$ cat src/rtl/wb_arb.sv
// Write-back arbiter: merges in-order pipeline writes with late long-latency results
// through a small in-order FIFO that has starvation protection and a pending-write scoreboard.
module wb_arb #(
  parameter int unsigned DEPTH      = 2,
  parameter int unsigned STARVE_MAX = 3
) (
  input  logic        clk,
  input  logic        rst,
  input  logic        pipe_wen,
  input  logic [4:0]  pipe_rd,
  input  logic [31:0] pipe_data,
  output logic        pipe_stall,
  input  logic        lu_valid,
  input  logic [4:0]  lu_rd,
  input  logic [31:0] lu_data,
  output logic        lu_ready,
  input  logic [4:0]  qry_rd,
  output logic        qry_hit,
  output logic        rf_wen,
  output logic [4:0]  rf_rd,
  output logic [31:0] rf_wdata
);

  localparam int unsigned PW = (DEPTH > 1) ? $clog2(DEPTH) : 1;
  localparam int unsigned CW = PW + 1;
  localparam int unsigned SW = (STARVE_MAX > 0) ? $clog2(STARVE_MAX + 1) : 1;
  localparam logic [CW-1:0] FULL_CNT   = CW'(DEPTH);
  localparam logic [SW-1:0] STARVE_LIM = SW'(STARVE_MAX);

  logic [CW-1:0]    r_count;
  logic [PW-1:0]    r_wptr;
  logic [PW-1:0]    r_rptr;
  logic [SW-1:0]    r_starve;
  logic [DEPTH-1:0] r_vld;
  logic [4:0]       r_ent_rd   [DEPTH];
  logic [31:0]      r_ent_data [DEPTH];

  logic w_pipe_act;
  logic w_empty;
  logic w_full;
  logic w_head_gnt;
  logic w_pipe_gnt;
  logic w_enq;

  // Arbitration: head wins when the pipe is idle, the FIFO is full, or the head has starved
  always_comb begin
    w_pipe_act = pipe_wen && (pipe_rd != 5'd0);
    w_empty    = (r_count == '0);
    w_full     = (r_count == FULL_CNT);
    w_head_gnt = !rst && !w_empty &&
                 (!w_pipe_act || w_full || (r_starve == STARVE_LIM));
    w_pipe_gnt = !rst && w_pipe_act && !w_head_gnt;
    lu_ready   = !rst && (r_count < FULL_CNT);
    w_enq      = lu_valid && lu_ready && (lu_rd != 5'd0);
    pipe_stall = w_pipe_act && w_head_gnt;
  end

  // Scoreboard lookup over all live entries
  always_comb begin
    qry_hit = 1'b0;
    for (int unsigned i = 0; i < DEPTH; i++) begin
      if (r_vld[PW'(i)] && (r_ent_rd[PW'(i)] == qry_rd)) qry_hit = 1'b1;
    end
    if (rst || (qry_rd == 5'd0)) qry_hit = 1'b0;
  end

  // Entry payload storage needs no reset; validity is tracked by r_vld
  always_ff @(posedge clk) begin
    if (w_enq) begin
      r_ent_rd[r_wptr]   <= lu_rd;
      r_ent_data[r_wptr] <= lu_data;
    end
  end

  always_ff @(posedge clk) begin
    if (rst) begin
      r_count  <= '0;
      r_wptr   <= '0;
      r_rptr   <= '0;
      r_starve <= '0;
      r_vld    <= '0;
      rf_wen   <= 1'b0;
      rf_rd    <= 5'd0;
      rf_wdata <= 32'd0;
    end else begin
      if (w_head_gnt) begin
        r_vld[r_rptr] <= 1'b0;
        r_rptr        <= r_rptr + PW'(1);
      end
      // Full blocks enqueue via lu_ready, so enq and deq never target the same slot
      if (w_enq) begin
        r_vld[r_wptr] <= 1'b1;
        r_wptr        <= r_wptr + PW'(1);
      end
      r_count <= r_count + CW'(w_enq) - CW'(w_head_gnt);

      if (w_empty || w_head_gnt) begin
        r_starve <= '0;
      end else if (r_starve != STARVE_LIM) begin
        r_starve <= r_starve + SW'(1);
      end

      if (w_head_gnt) begin
        rf_wen   <= 1'b1;
        rf_rd    <= r_ent_rd[r_rptr];
        rf_wdata <= r_ent_data[r_rptr];
      end else if (w_pipe_gnt) begin
        rf_wen   <= 1'b1;
        rf_rd    <= pipe_rd;
        rf_wdata <= pipe_data;
      end else begin
        rf_wen   <= 1'b0;
      end
    end
  end

endmodule

$ cat config.mk
export PLATFORM = asap7
export DESIGN_NAME = wb_arb
export DESIGN_NICKNAME = d
export VERILOG_FILES = /design/src/rtl/wb_arb.sv
export SDC_FILE = /design/constraint.sdc
export NUM_CORES = 1
export LEC_CHECK = 0
export ABC_AREA = 0
export ABC_CLOCK_PERIOD_IN_PS = 310
export BUFFER_PORTS_ARGS = -buffer_cell BUFx4_ASAP7_75t_R
export CELL_PAD_IN_SITES_DETAIL_PLACEMENT = 2
export CELL_PAD_IN_SITES_GLOBAL_PLACEMENT = 2
export CORE_MARGIN = 1
export CORE_UTILIZATION = 36
export CORNER = TC
export DETAILED_ROUTE_END_ITERATION = 10
export PLACE_DENSITY = 0.89
export SLEW_MARGIN = 20
export SYNTH_ARGS = -nofsm -noshare
export SYNTH_HDL_FRONTEND = slang
export SYNTH_SLANG_ARGS = --single-unit
$ cat constraint.sdc
# times in ps, capacitances in fF
create_clock -name clk -period 310 [get_ports clk]
set_input_delay 62 -clock clk [delete_from_list [all_inputs] [get_ports clk]]
set_output_delay 62 -clock clk [all_outputs]
set_load 0.5 [all_outputs]
# Word-level counts from Yosys, hierarchy flattened
# Memory sizes are Yosys's and may differ from the RTL's. A register that Yosys moved wholly into a read port is not among the register bits.
# Cells that the tools add are included.
# W data, S select, Z words.
# totals
regBits,46
mem_bits_rw,74
input_bits,83
output_inout_bits,41
word_cells,77
mem_count,2
# memory_table
memory,depth,width,read_ports,rd_ports_with_merged_regs,wr,line_no,rtl
r_ent_data,2,32,1,1,1,36,logic [31:0] r_ent_data [DEPTH];
r_ent_rd,2,5,3,1,1,35,logic [4:0] r_ent_rd [DEPTH];
# classes
add_sub_neg,5
n_lt_le_gt_ge,5
eq_ne,5
mux,22
bitwise,3
reduce_logical,27
# ops
cell,n
$mux W32,2
$logic_and A1 B1 Y1,13
$mux W1,13
$eq A5 B5 Y1,2
$mux W5,2
$reduce_bool A5 Y1,2
$mux W2,3
$logic_not A5 Y1,1
$eq A2 B2 Y1 const B,2
$logic_not A1 Y1,4
$logic_or A1 B1 Y1,4
$lt A1 B2 Y1 const B,2
$add A1 B1 Y1 const B,2
$add A2 B1 Y2,1
$add A2 B1 Y2 const B,1
$and A2 B2 Y2,1
$demux W1 S1,2
$ge A1 B1 Y1 const B,2
$logic_not A2 Y1,1
$lt A2 B2 Y1 const B,1
$ne A2 B2 Y1 const B,1
$not A2 Y2,1
$or A2 B2 Y2,1
$reduce_bool A2 Y1,1
2 further kinds,2

# Longest topological paths before layout
# Gate-level depths: netlist of run 1.
# logic_depth
depth_word,10
depth_mapped,8
depth_no_buf,5

# Worst setup path before layout of run 1
# Ideal clock, no wire load.
# synth_path
path_kind,input -> register
startpoint,input pipe_rd[4]
endpoint,register rf_wdata[28]
setup_ps,20.3
arrival_time_ps,252.9
required_ps,289.7
setup_slack_ps,36.8
stages,7
path_buffers,2
cell_sequence,OR5x1 NAND2x2 OA21x2 BUFx6f BUFx6f OA211x2 AO221x2
# synth_via
elab_chain_cells,9
elab_cells_between_ends,11
cone_classes,1 x mux; 10 x reduce/logical
# synth_rtl
item,line_no,rtl
from (decl),10,"input logic [4:0] pipe_rd,"
$reduce_bool A5 Y1 *,47,w_pipe_act = pipe_wen && (pipe_rd != 5'd0);
$logic_and A1 B1 Y1 *,47,
$logic_not A1 Y1,51,(!w_pipe_act || w_full || (r_starve == STARVE_LIM));
$logic_or A1 B1 Y1 (2 in series),51,
$logic_and A1 B1 Y1,50,w_head_gnt = !rst && !w_empty &&
$logic_not A1 Y1,52,w_pipe_gnt = !rst && w_pipe_act && !w_head_gnt;
$logic_and A1 B1 Y1,52,
$reduce_bool A2 Y1 (no source line),-,
to (signal assigned),106,rf_wdata <= r_ent_data[r_rptr];
to (signal assigned),110,rf_wdata <= pipe_data;
to (decl),21,output logic [31:0] rf_wdata
# Mark *: on every way between the ends. The rest lies on a longest branch, timed or not.
# A chain may end at the register's enable or synchronous reset.

==> results of run 1 <==
[final cells by class]
type	count	area (sq um)	area share (%)
tap	108	3.15	3.18
clock inverter	3	0.219	0.221
sequential	121	35.3	35.6
multi-input combinational	345	35.6	36.0
inverter	82	3.63	3.66
clock buffer	29	5.26	5.31
timing repair buffer	153	15.9	16.0
[power breakdown]
group / switching, mW / internal [mW]
clock: 0.187 / 0.344
combinational: 0.195 / 0.282
sequential: 0.0815 / 0.671
[state kept, by name (all words and copies together) (netlist names), named ones only]
signal,flops
rf_rd,5
r_wptr,1
rf_wen,1
rf_wdata,32
r_starve,2
r_ent_data,64
r_count,2
r_ent_rd,10
r_vld,2
r_rptr,1
[metrics by stage]
stage	power (mW)	setup TNS, ps
detailed placement	1.23	-0.0591
CTS	1.77	-59.9
finish	1.76	-56.3
global placement	1.22	0
global route	1.82	-71.6
floorplan	1.10	0
[critical path, cell delays in order (launching register included)]
cell and delay, ps:
DFFHQNx1_ASAP7_75t_R 58, XNOR2x2_ASAP7_75t_R 38, OR4x1_ASAP7_75t_R 37, OR3x1_ASAP7_75t_R 33, OAI21x1_ASAP7_75t_R 9, AND3x1_ASAP7_75t_R 28
BUFx4f_ASAP7_75t_R 18
[repair_timing]
action | CTS | global route
resized for setup | 3 | 1
pin swaps | 3 | 3
setup buffers | 6 | 2
setup endpoints to repair | 2 | 2
[final timing paths]
check,end,startpoint
setup reg to reg,r_ent_rd[1][3]$_DFFE_PP_,r_count[1]$_SDFF_PP0_
hold / removal,r_vld[0]$_SDFF_PP0_,rst
setup / recovery,qry_hit,r_ent_rd[1][3]$_DFFE_PP_
hold reg to reg,r_starve[1]$_SDFFE_PP0P_,r_starve[0]$_SDFFE_PP0P_
[layer usage]
layer  track usage (%)  vias up  wire length, um
M4                2.66       89              119
M1                   -     2250                -
M3                17.7      221              953
M2                16.9     3086              724
M6                   0        0                0
M5                3.34        0               92
M7                   0        -                0
[synthesized netlist by cell type (all sizes together)]
cell / count / area [sq um]
AND2: 8 / 0.816
INV: 82 / 3.63
OA211: 37 / 4.32
OA222: 1 / 0.175
DFFHQN: 121 / 35.3
OAI21: 2 / 0.233
NAND2: 39 / 3.47
OA21: 3 / 0.306
AOI21: 3 / 0.350
OR5: 3 / 0.350
OR3: 1 / 0.0875
OR2: 1 / 0.0875
AO21: 77 / 6.74
NOR2: 77 / 6.79
OR4: 3 / 0.306
BUF: 45 / 4.29
AOI211: 1 / 0.175
AND3: 38 / 3.32
AO22: 1 / 0.131
AND4: 1 / 0.117
XNOR2: 11 / 1.78
NAND3: 1 / 0.292
AO221: 37 / 5.80
[cell families (layout without fill, tap and decap cells)]
group / count (synthesis) / in the layout / synth area share, %
XOR/XNOR: 11 / 11 / 2.26
AO/OA/AOI/OAI: 162 / 162 / 23.1
flip-flops: 121 / 121 / 44.7
AND/OR/NAND/NOR: 172 / 172 / 19.8
buffers and inverters: 127 / 267 / 10.0
[cell usage in the layout (no fill, tap or decap), types with 2 or more instances in the layout]
| cell | count |
|---|---|
| OA211x2_ASAP7_75t_R | 37 |
| BUFx10_ASAP7_75t_R | 20 |
| BUFx3_ASAP7_75t_R | 18 |
| AO221x1_ASAP7_75t_R | 9 |
| AND3x1_ASAP7_75t_R | 38 |
| INVx3_ASAP7_75t_R | 3 |
| INVx1_ASAP7_75t_R | 81 |
| AND2x4_ASAP7_75t_R | 2 |
| NOR2x1_ASAP7_75t_R | 76 |
| AO221x2_ASAP7_75t_R | 28 |
| BUFx4f_ASAP7_75t_R | 5 |
| AOI21x1_ASAP7_75t_R | 3 |
| DFFHQNx2_ASAP7_75t_R | 3 |
| OR4x1_ASAP7_75t_R | 3 |
| XNOR2x2_ASAP7_75t_R | 10 |
| NAND2x1_ASAP7_75t_R | 38 |
| OR5x1_ASAP7_75t_R | 3 |
| OAI21x1_ASAP7_75t_R | 2 |
| DFFHQNx1_ASAP7_75t_R | 118 |
| BUFx6f_ASAP7_75t_R | 12 |
| BUFx4_ASAP7_75t_R | 122 |
| OA21x2_ASAP7_75t_R | 3 |
| AO21x1_ASAP7_75t_R | 77 |
| AND2x2_ASAP7_75t_R | 6 |
| BUFx2_ASAP7_75t_R | 4 |
==> flow_summary_export.csv, run 1 <==
group,metric,value,unit
cts,ctsHtreeMaxLevel,4,
cts,clock_tree.buffer_depth,2,
detailed_routing,route.detailed.vias_per_inst,6.71,
floorplan,rows,54,
pwr,p_per_area,17800,nW/um^2
detailed_routing,drtPass1Iterations,4,
floorplan,die_height,16.8,um
detailed_routing,vias,5646,
yosys,synth_nets,676,
critical_path,start_kind,"flop",
critical_path,number_of_cell_instances_on_the_worst_register_to_register_path,5,
min_path,min-delay-path-class,"in -> reg",
layout,area_growth_from_synthesis_to_layout,25.7,%
cts,cts.root.buffer_cell,"BUFx4_ASAP7_75t_R",
detailed_routing,drt-wirelength-per-cell,2.25,um
global_routing,global_route.usage.total,8.35,%
detailed_routing,wirelength,1.89,mm
critical_path,cp_data_required_time,248,ps
floorplan,core,215,sq um
layout,n_antenna_cell,0,
sta,timing.final.max_slew_violations,0,
sta,final.setup.worst_slack,-56.3,ps
sta,slew_headroom,59.4,%
sta,skew,4.63,ps
place,place.port_buffers,123,
run_status,failed_checks,"negative setup slack",
critical_path,worstSetupEndpointType,"output pin",
critical_path,timing_worst_setup_path_type,"reg -> out",
sta,timing_worst_slew_pin_value,130,ps
sta,final_min_period_over_clock_period,118,%
detailed_routing,drcViolationCount,0,
floorplan,die_width,16.8,um
global_routing,grt_max_degree,46,
place,dp_hpwl,1.38,mm
yosys,mapped_cell_area,78.8,sq um
yosys,total_of_flip_flops_plus_latches_after_synthesis,121,
place,place.detailed.instances,801,
global_routing,grt_first_pass_wirelength,2.99,mm
yosys,synth_seq_area_share,44.7,%
layout,num-nets-final,803,
global_routing,first_global_vias,5982,
sta,rsz0062_at_grt,"yes",
floorplan,start_util,36.7,%
pwr,vdd_ir_max,4.80,mV
detailed_routing,detailedRoute.firstIterationViolations,162,
sta,hold_ws,6.66,ps
pwr,total_leakage_power,88.7,nW
sta,finalSetupViolCount,1,
critical_path,timing.critical_path.arrival,304,ps
cts,cts.sinks,121,
yosys,yosys_warnings,1,
place,gpl.final_weighted_congestion,0.537,
critical_path,r2r_setup_slack,47,ps
critical_path,crit_fanout,2,
cts,tritoncts,"done",
place,place_ws,-0.0591,ps
yosys,synthDistinctLibCells,31,
sta,maxClockFrequency,2730,MHz
yosys,syn_inst,593,
detailed_routing,route.antenna.remaining_nets,0,
floorplan,boundaryPins,124,
min_path,min_path_cells,2,
yosys,post_synth.cell_area_avg,0.133,sq um
global_routing,global_route.overflow_total,0,
run_status,run_status,"complete, but fails checks",
sta,period_needed,366,ps
cts,clk_latency,83,ps
layout,finalInstanceArea,99.1,sq um
layout,fin_cells,841,
floorplan,design.die.area,282,sq um
flow_run,max-cap-violations,0,
layout,fillCellCount,1316,
cts,cts_made_buffers,17,
place,placement.cell_area,92.9,sq um
cts,cts.clk_slew.worst_paths,14,ps
layout,post_route_cells_drive_above_1_share,38.3,%
cts,cts-hold-fix-buffers,0,
sta,hold_viol_final,0,
layout,post-route-util,46.1,%
Power figures use the tool's default switching activity.
==> run 2, diff against run 1 <==
--- a/config.mk
+++ b/config.mk
@@ -6,15 +6,15 @@
 export NUM_CORES = 1
 export LEC_CHECK = 0
 export ABC_AREA = 0
-export ABC_CLOCK_PERIOD_IN_PS = 310
+export ABC_CLOCK_PERIOD_IN_PS = 470
 export BUFFER_PORTS_ARGS = -buffer_cell BUFx4_ASAP7_75t_R
 export CELL_PAD_IN_SITES_DETAIL_PLACEMENT = 2
 export CELL_PAD_IN_SITES_GLOBAL_PLACEMENT = 2
 export CORE_MARGIN = 1
-export CORE_UTILIZATION = 36
+export CORE_UTILIZATION = 39
 export CORNER = TC
 export DETAILED_ROUTE_END_ITERATION = 10
-export PLACE_DENSITY = 0.89
+export PLACE_DENSITY = 0.95
 export SLEW_MARGIN = 20
 export SYNTH_ARGS = -nofsm -noshare
 export SYNTH_HDL_FRONTEND = slang
==> constraint.sdc (replaced) <==
# times in ps, capacitances in fF
create_clock -name clk -period 470 [get_ports clk]
set_input_delay 94 -clock clk [delete_from_list [all_inputs] [get_ports clk]]
set_output_delay 94 -clock clk [all_outputs]
set_load 0.5 [all_outputs]
==> run 2 against run 1 <==
The run now ends clean. Global-route usage grew 0.64 points. Final cell count shrank 3.6%. Total power shrank 35%. Via count shrank 0.58%. Critical path depth is the same. Non-clock buffer count shrank 26. Clock-buffer cell count is the same. Critical path type unchanged. Largest cell class unchanged.
==> flow_summary_export.csv, run 2 (synthesis gave the netlist of run 1 again) <==
group,metric,value,unit
critical_path,cp_data_required_time,376,ps
sta,rsz0062_at_grt,"no",
layout,most_common_cell_after_layout_fill_and_taps_aside,"BUFx4_ASAP7_75t_R",
floorplan,die_height,16.2,um
critical_path,path_cells,"XNOR2x2, OR4x1, OR3x1, OAI21x1, AND3x1, BUFx4",
cts,cts.clk_slew.worst_paths,14,ps
critical_path,critical_path.slowest_cell,"DFFHQNx1_ASAP7_75t_R",
pwr,report.power.total,1.14,mW
cts,cts-hold-fix-buffers,0,
pwr,vdd_ir_max,3.12,mV
place,place_ws,91.9,ps
detailed_routing,dr_wl_m3,996,um
floorplan,start_util,39.7,%
floorplan,boundaryPins,124,
detailed_routing,route.detailed.vias_per_inst,6.92,
layout,number_of_flip_flops_under_the_largest_register_name,64,
sta,timing_worst_slew_pin_value,226,ps
cts,cts.root.buffer_cell,"BUFx4_ASAP7_75t_R",
detailed_routing,drt-wirelength-per-cell,2.36,um
global_routing,first_global_vias,5901,
sta,maxClockFrequency,2420,MHz
layout,fillCellCount,1239,
detailed_routing,routedLengthm2,727,um
sta,slew_headroom,29.3,%
global_routing,global_route.overflow_total,0,
detailed_routing,detailedRoute.firstIterationViolations,211,
cts,clk_latency,82,ps
cts,cts_repair_resize_count,0,
place,place.port_buffers,123,
sta,final.setup.worst_slack,56.0,ps
floorplan,core,199,sq um
critical_path,critPathBufInv,1,
detailed_routing,vias,5613,
global_routing,grt_first_pass_wirelength,2.99,mm
layout,num-nets-final,777,
sta,skew,4.55,ps
layout,area_growth_from_synthesis_to_layout,21.7,%
layout,multiInputGateArea,35.6,sq um
critical_path,crit_fanout,3,
cts,cts_made_buffers,17,
global_routing,grt_max_degree,76,
min_path,min-delay-path-class,"in -> reg",
sta,final_min_period_over_clock_period,88.1,%
floorplan,design.die.area,263,sq um
layout,commonest_cells_after_routing_fill_and_taps_aside,"124 x BUFx4_ASAP7_75t_R, 120 x DFFHQNx1_ASAP7_75t_R, 81 x INVx1_ASAP7_75t_R, 77 x AO21x1_ASAP7_75t_R, 76 x NOR2x1_ASAP7_75t_R",
layout,post_route_cells_drive_above_1_share,35.8,%
critical_path,start_kind,"flop",
critical_path,timing_worst_setup_path_type,"reg -> out",
place,place.detailed.instances,779,
sta,finalSetupViolCount,0,
cts,tritoncts,"done",
detailed_routing,route.antenna.remaining_nets,0,
cts,cts_setup_buffers,0,
floorplan,rows,52,
run_status,run_status,"complete, no violations",
sta,hold_viol_final,0,
detailed_routing,drcViolationCount,0,
detailed_routing,drtPass1Iterations,4,
place,dp_hpwl,1.33,mm
sta,period_needed,414,ps
pwr,total_leakage_power,82.9,nW
floorplan,die_width,16.2,um
layout,top_register,"r_ent_data",
global_routing,global_route.usage.total,8.99,%
cts,ctsHtreeMaxLevel,4,
layout,regArea,35.3,sq um
layout,fin_cells,811,
critical_path,max_stage_delay,65,ps
sta,timing.setup.tns,0,ps
layout,n_antenna_cell,0,
cts,clock_tree.buffer_depth,2,
detailed_routing,detailroute.wirelength.m4,113,um
place,gpl.final_weighted_congestion,0.582,
detailed_routing,wirelength,1.91,mm
flow_run,max-cap-violations,0,
critical_path,worstSetupEndpointType,"output pin",
layout,registers_with_the_most_flip_flops,"r_ent_data (64), rf_wdata (32), r_ent_rd (10)",
cts,cts.sinks,121,
critical_path,worst_path_dominant_cell_family,"simple AND/OR/NAND/NOR gates",
sta,timing.final.max_slew_violations,0,
critical_path,timing.critical_path.arrival,320,ps
pwr,p_per_area,11900,nW/um^2
run 2: final timing paths:
kind | start | end | slack [ps] | cells after the start
setup / recovery | r_ent_rd[1][3]$_DFFE_PP_ | qry_hit | 56 | 6
hold / removal | rst | r_vld[0]$_SDFF_PP0_ | 39 | 2
setup reg to reg | r_count[1]$_SDFF_PP0_ | r_ent_data[1][12]$_DFFE_PP_ | 138 | 4
hold reg to reg | r_starve[0]$_SDFFE_PP0P_ | r_starve[1]$_SDFFE_PP0P_ | 59 | 1
run 2: area by class of cell:
class | instances | share of cell area [%]
sequential | 121 | 36.8
multi-input combinational | 345 | 37.1
timing repair buffer | 127 | 13.5
clock inverter | 3 | 0.228
tap | 104 | 3.16
clock buffer | 29 | 5.39
inverter | 82 | 3.78
run 2: metrics by stage:
stage	hold WS (ps)	util, %	area, sq um
floorplan	54.6	-	78.8
global placement	55.8	45.6	90.6
detailed placement	58.9	45.6	90.6
CTS	35.1	48.3	96.0
global route	33.5	48.3	96.0
finish	39.0	48.3	96.0
run 2: layer usage:
metal / vias to the layer above / share of wire [%] / GRT usage, %
M7: - / 0 / 0
M6: 0 / 0 / 0
M5: 0 / 3.8 / 2.99
M4: 89 / 5.9 / 2.58
M3: 231 / 52 / 20.1
M2: 3096 / 38 / 17.7
M1: 2197 / - / -
run 2: power by group:
part           internal (mW)  switching, mW  leakage, nW
Clock                  0.221          0.123         7.68
Combinational          0.171          0.120         47.6
Sequential             0.442         0.0613         27.7
run 2: worst register-to-register path, stage delays in order (launching register included):
cell                  delay, ps
DFFHQNx1_ASAP7_75t_R         78
AND4x2_ASAP7_75t_R           60
AND2x4_ASAP7_75t_R           78
NOR2x1_ASAP7_75t_R           79
AO21x1_ASAP7_75t_R           29
==> run 3, diff against run 2 <==
--- a/config.mk
+++ b/config.mk
@@ -14,7 +14,7 @@
 export CORE_UTILIZATION = 39
 export CORNER = TC
 export DETAILED_ROUTE_END_ITERATION = 10
-export PLACE_DENSITY = 0.95
+export PLACE_DENSITY_LB_ADDON = 0.2
 export SLEW_MARGIN = 20
 export SYNTH_ARGS = -nofsm -noshare
 export SYNTH_HDL_FRONTEND = slang
==> run 3 against run 2 <==
Combinational power fell by 2%. Maximum frequency increased by 0.34%. Core utilization rose by 0.44 points. Clock-buffer cell count shrank 3. Worst hold slack got worse by 0.79 ps. Wire length fell by 7.4%. First-iteration DRC count decreased by 27%.
==> flow_summary_export.csv, run 3 (synthesis gave the netlist of run 1 again) <==
group,metric,value,unit
global_routing,global_route.usage.total,8.31,%
sta,hold_ws,38.2,ps
critical_path,timing_worst_setup_path_type,"reg -> out",
sta,rsz0062_at_grt,"no",
critical_path,critical_path.slowest_cell,"DFFHQNx1_ASAP7_75t_R",
place,place_ws,94.2,ps
floorplan,die_width,16.2,um
sta,maxClockFrequency,2420,MHz
place,placement.cell_area,90.6,sq um
cts,cts_made_buffers,17,
detailed_routing,drtPass1Iterations,4,
critical_path,r2r_start,"r_count[1]$_SDFF_PP0_",
sta,final_min_period_over_clock_period,87.8,%
cts,tritoncts,"done",
pwr,report.power.total,1.18,mW
pwr,total_leakage_power,84.6,nW
layout,post_route_cells_drive_above_1_share,35.8,%
floorplan,core,199,sq um
pwr,p_per_area,12200,nW/um^2
sta,timing_worst_slew_pin_value,213,ps
layout,number_of_flip_flops_under_the_largest_register_name,64,
place,gpl.final_weighted_congestion,0.528,
layout,num-nets-final,777,
place,place.port_buffers,123,
sta,finalSetupViolCount,0,
critical_path,crit_fanout,3,
detailed_routing,drt-wirelength-per-cell,2.18,um
detailed_routing,vias,5475,
critical_path,worst_path_dominant_cell_family,"simple AND/OR/NAND/NOR gates",
sta,final.setup.worst_slack,57.4,ps
min_path,min_path_cells,2,
floorplan,rows,52,
min_path,timing.hold.worst.start,"rst",
layout,top_register,"r_ent_data",
min_path,min-delay-path-class,"in -> reg",
floorplan,start_util,39.7,%
global_routing,grt_first_pass_wirelength,2.80,mm
critical_path,cp_data_required_time,376,ps
critical_path,critical_path.reg2reg.endpoint,"r_ent_data[0][25]$_DFFE_PP_",
critical_path,start_kind,"flop",
cts,cts-hold-fix-buffers,0,
place,dp_hpwl,1.20,mm
layout,commonest_cells_after_routing_fill_and_taps_aside,"124 x BUFx4_ASAP7_75t_R, 120 x DFFHQNx1_ASAP7_75t_R, 81 x INVx1_ASAP7_75t_R, 77 x AO21x1_ASAP7_75t_R, 76 x NOR2x1_ASAP7_75t_R",
floorplan,design.die.area,263,sq um
layout,n_antenna_cell,0,
detailed_routing,route.antenna.remaining_nets,0,
cts,cts_setup_buffers,0,
cts,clk_latency,82,ps
global_routing,grt_max_degree,76,
layout,registers_with_the_most_flip_flops,"r_ent_data (64), rf_wdata (32), r_ent_rd (10)",
critical_path,path_cells,"XNOR2x2, OR4x1, OR3x1, OAI21x1, AND3x1, BUFx4",
critical_path,number_of_cell_instances_on_the_worst_register_to_register_path,4,
min_path,hold_end,"r_vld[0]$_SDFF_PP0_",
cts,cts_repair_resize_count,0,
cts,cts.clk_slew.worst_paths,15,ps
floorplan,die_height,16.2,um
cts,ctsHtreeMaxLevel,4,
pwr,vdd_ir_max,3.08,mV
sta,hold_viol_final,0,
sta,skew,4.52,ps
critical_path,max_stage_delay,66,ps
cts,clock_tree.buffer_depth,2,
layout,area_growth_from_synthesis_to_layout,22.8,%
layout,most_common_cell_after_layout_fill_and_taps_aside,"BUFx4_ASAP7_75t_R",
sta,period_needed,413,ps
cts,cts.sinks,121,
flow_run,max-cap-violations,0,
global_routing,first_global_vias,5720,
sta,timing.setup.tns,0,ps
sta,timing.final.max_slew_violations,0,
critical_path,r2r_setup_slack,139,ps
layout,finalInstanceArea,96.8,sq um
cts,cts.root.buffer_cell,"BUFx4_ASAP7_75t_R",
critical_path,timing.critical_path.arrival,319,ps
detailed_routing,route.detailed.vias_per_inst,6.75,
sta,slew_headroom,33.5,%
floorplan,boundaryPins,124,
global_routing,global_route.overflow_total,0,
detailed_routing,detailedRoute.firstIterationViolations,153,
run_status,run_status,"complete, no violations",
critical_path,critPathBufInv,1,
detailed_routing,wirelength,1.77,mm
detailed_routing,drcViolationCount,0,
critical_path,worstSetupEndpointType,"output pin",
run 3: how the worst max path moves through the flow:
stage | from | to | slack, ps | cells after the start
after floorplan | pipe_rd[4] | pipe_stall | 140 | 5
after global placement | pipe_rd[4] | rf_wdata[26]$_SDFFE_PP0P_ | 97 | 6
after detailed placement | pipe_rd[4] | rf_wdata[13]$_SDFFE_PP0P_ | 94 | 6
after CTS | r_ent_rd[1][3]$_DFFE_PP_ | qry_hit | 55 | 6
after global routing | r_ent_rd[1][3]$_DFFE_PP_ | qry_hit | 48 | 6
final | r_ent_rd[1][3]$_DFFE_PP_ | qry_hit | 57 | 6
run 3: area by class of cell:
cell class,instances,area (sq um)
multi-input combinational,345,35.6
timing repair buffer,127,13.0
tap,104,3.03
clock buffer,26,5.83
sequential,121,35.3
inverter,82,3.63
fill,1264,102
clock inverter,6,0.437
run 3: where the power goes:
group | leakage (nW) | switching, mW | internal (mW)
sequential | 27.7 | 0.0608 | 0.442
combinational | 47.6 | 0.115 | 0.171
clock | 9.31 | 0.130 | 0.265
run 3: through the flow:
stage,std cells,util [%]
6_report,811,48.8
5_1_grt,811,48.8
4_1_cts,811,48.8
3_5_place_dp,779,45.6
3_3_place_gp,779,45.6
2_1_floorplan,593,-
run 3: layer usage:
layer	wire length [um]	GRT usage, %
M7	0	0
M6	0	0
M5	78	3.26
M4	107	2.58
M3	861	17.2
M2	721	17.4
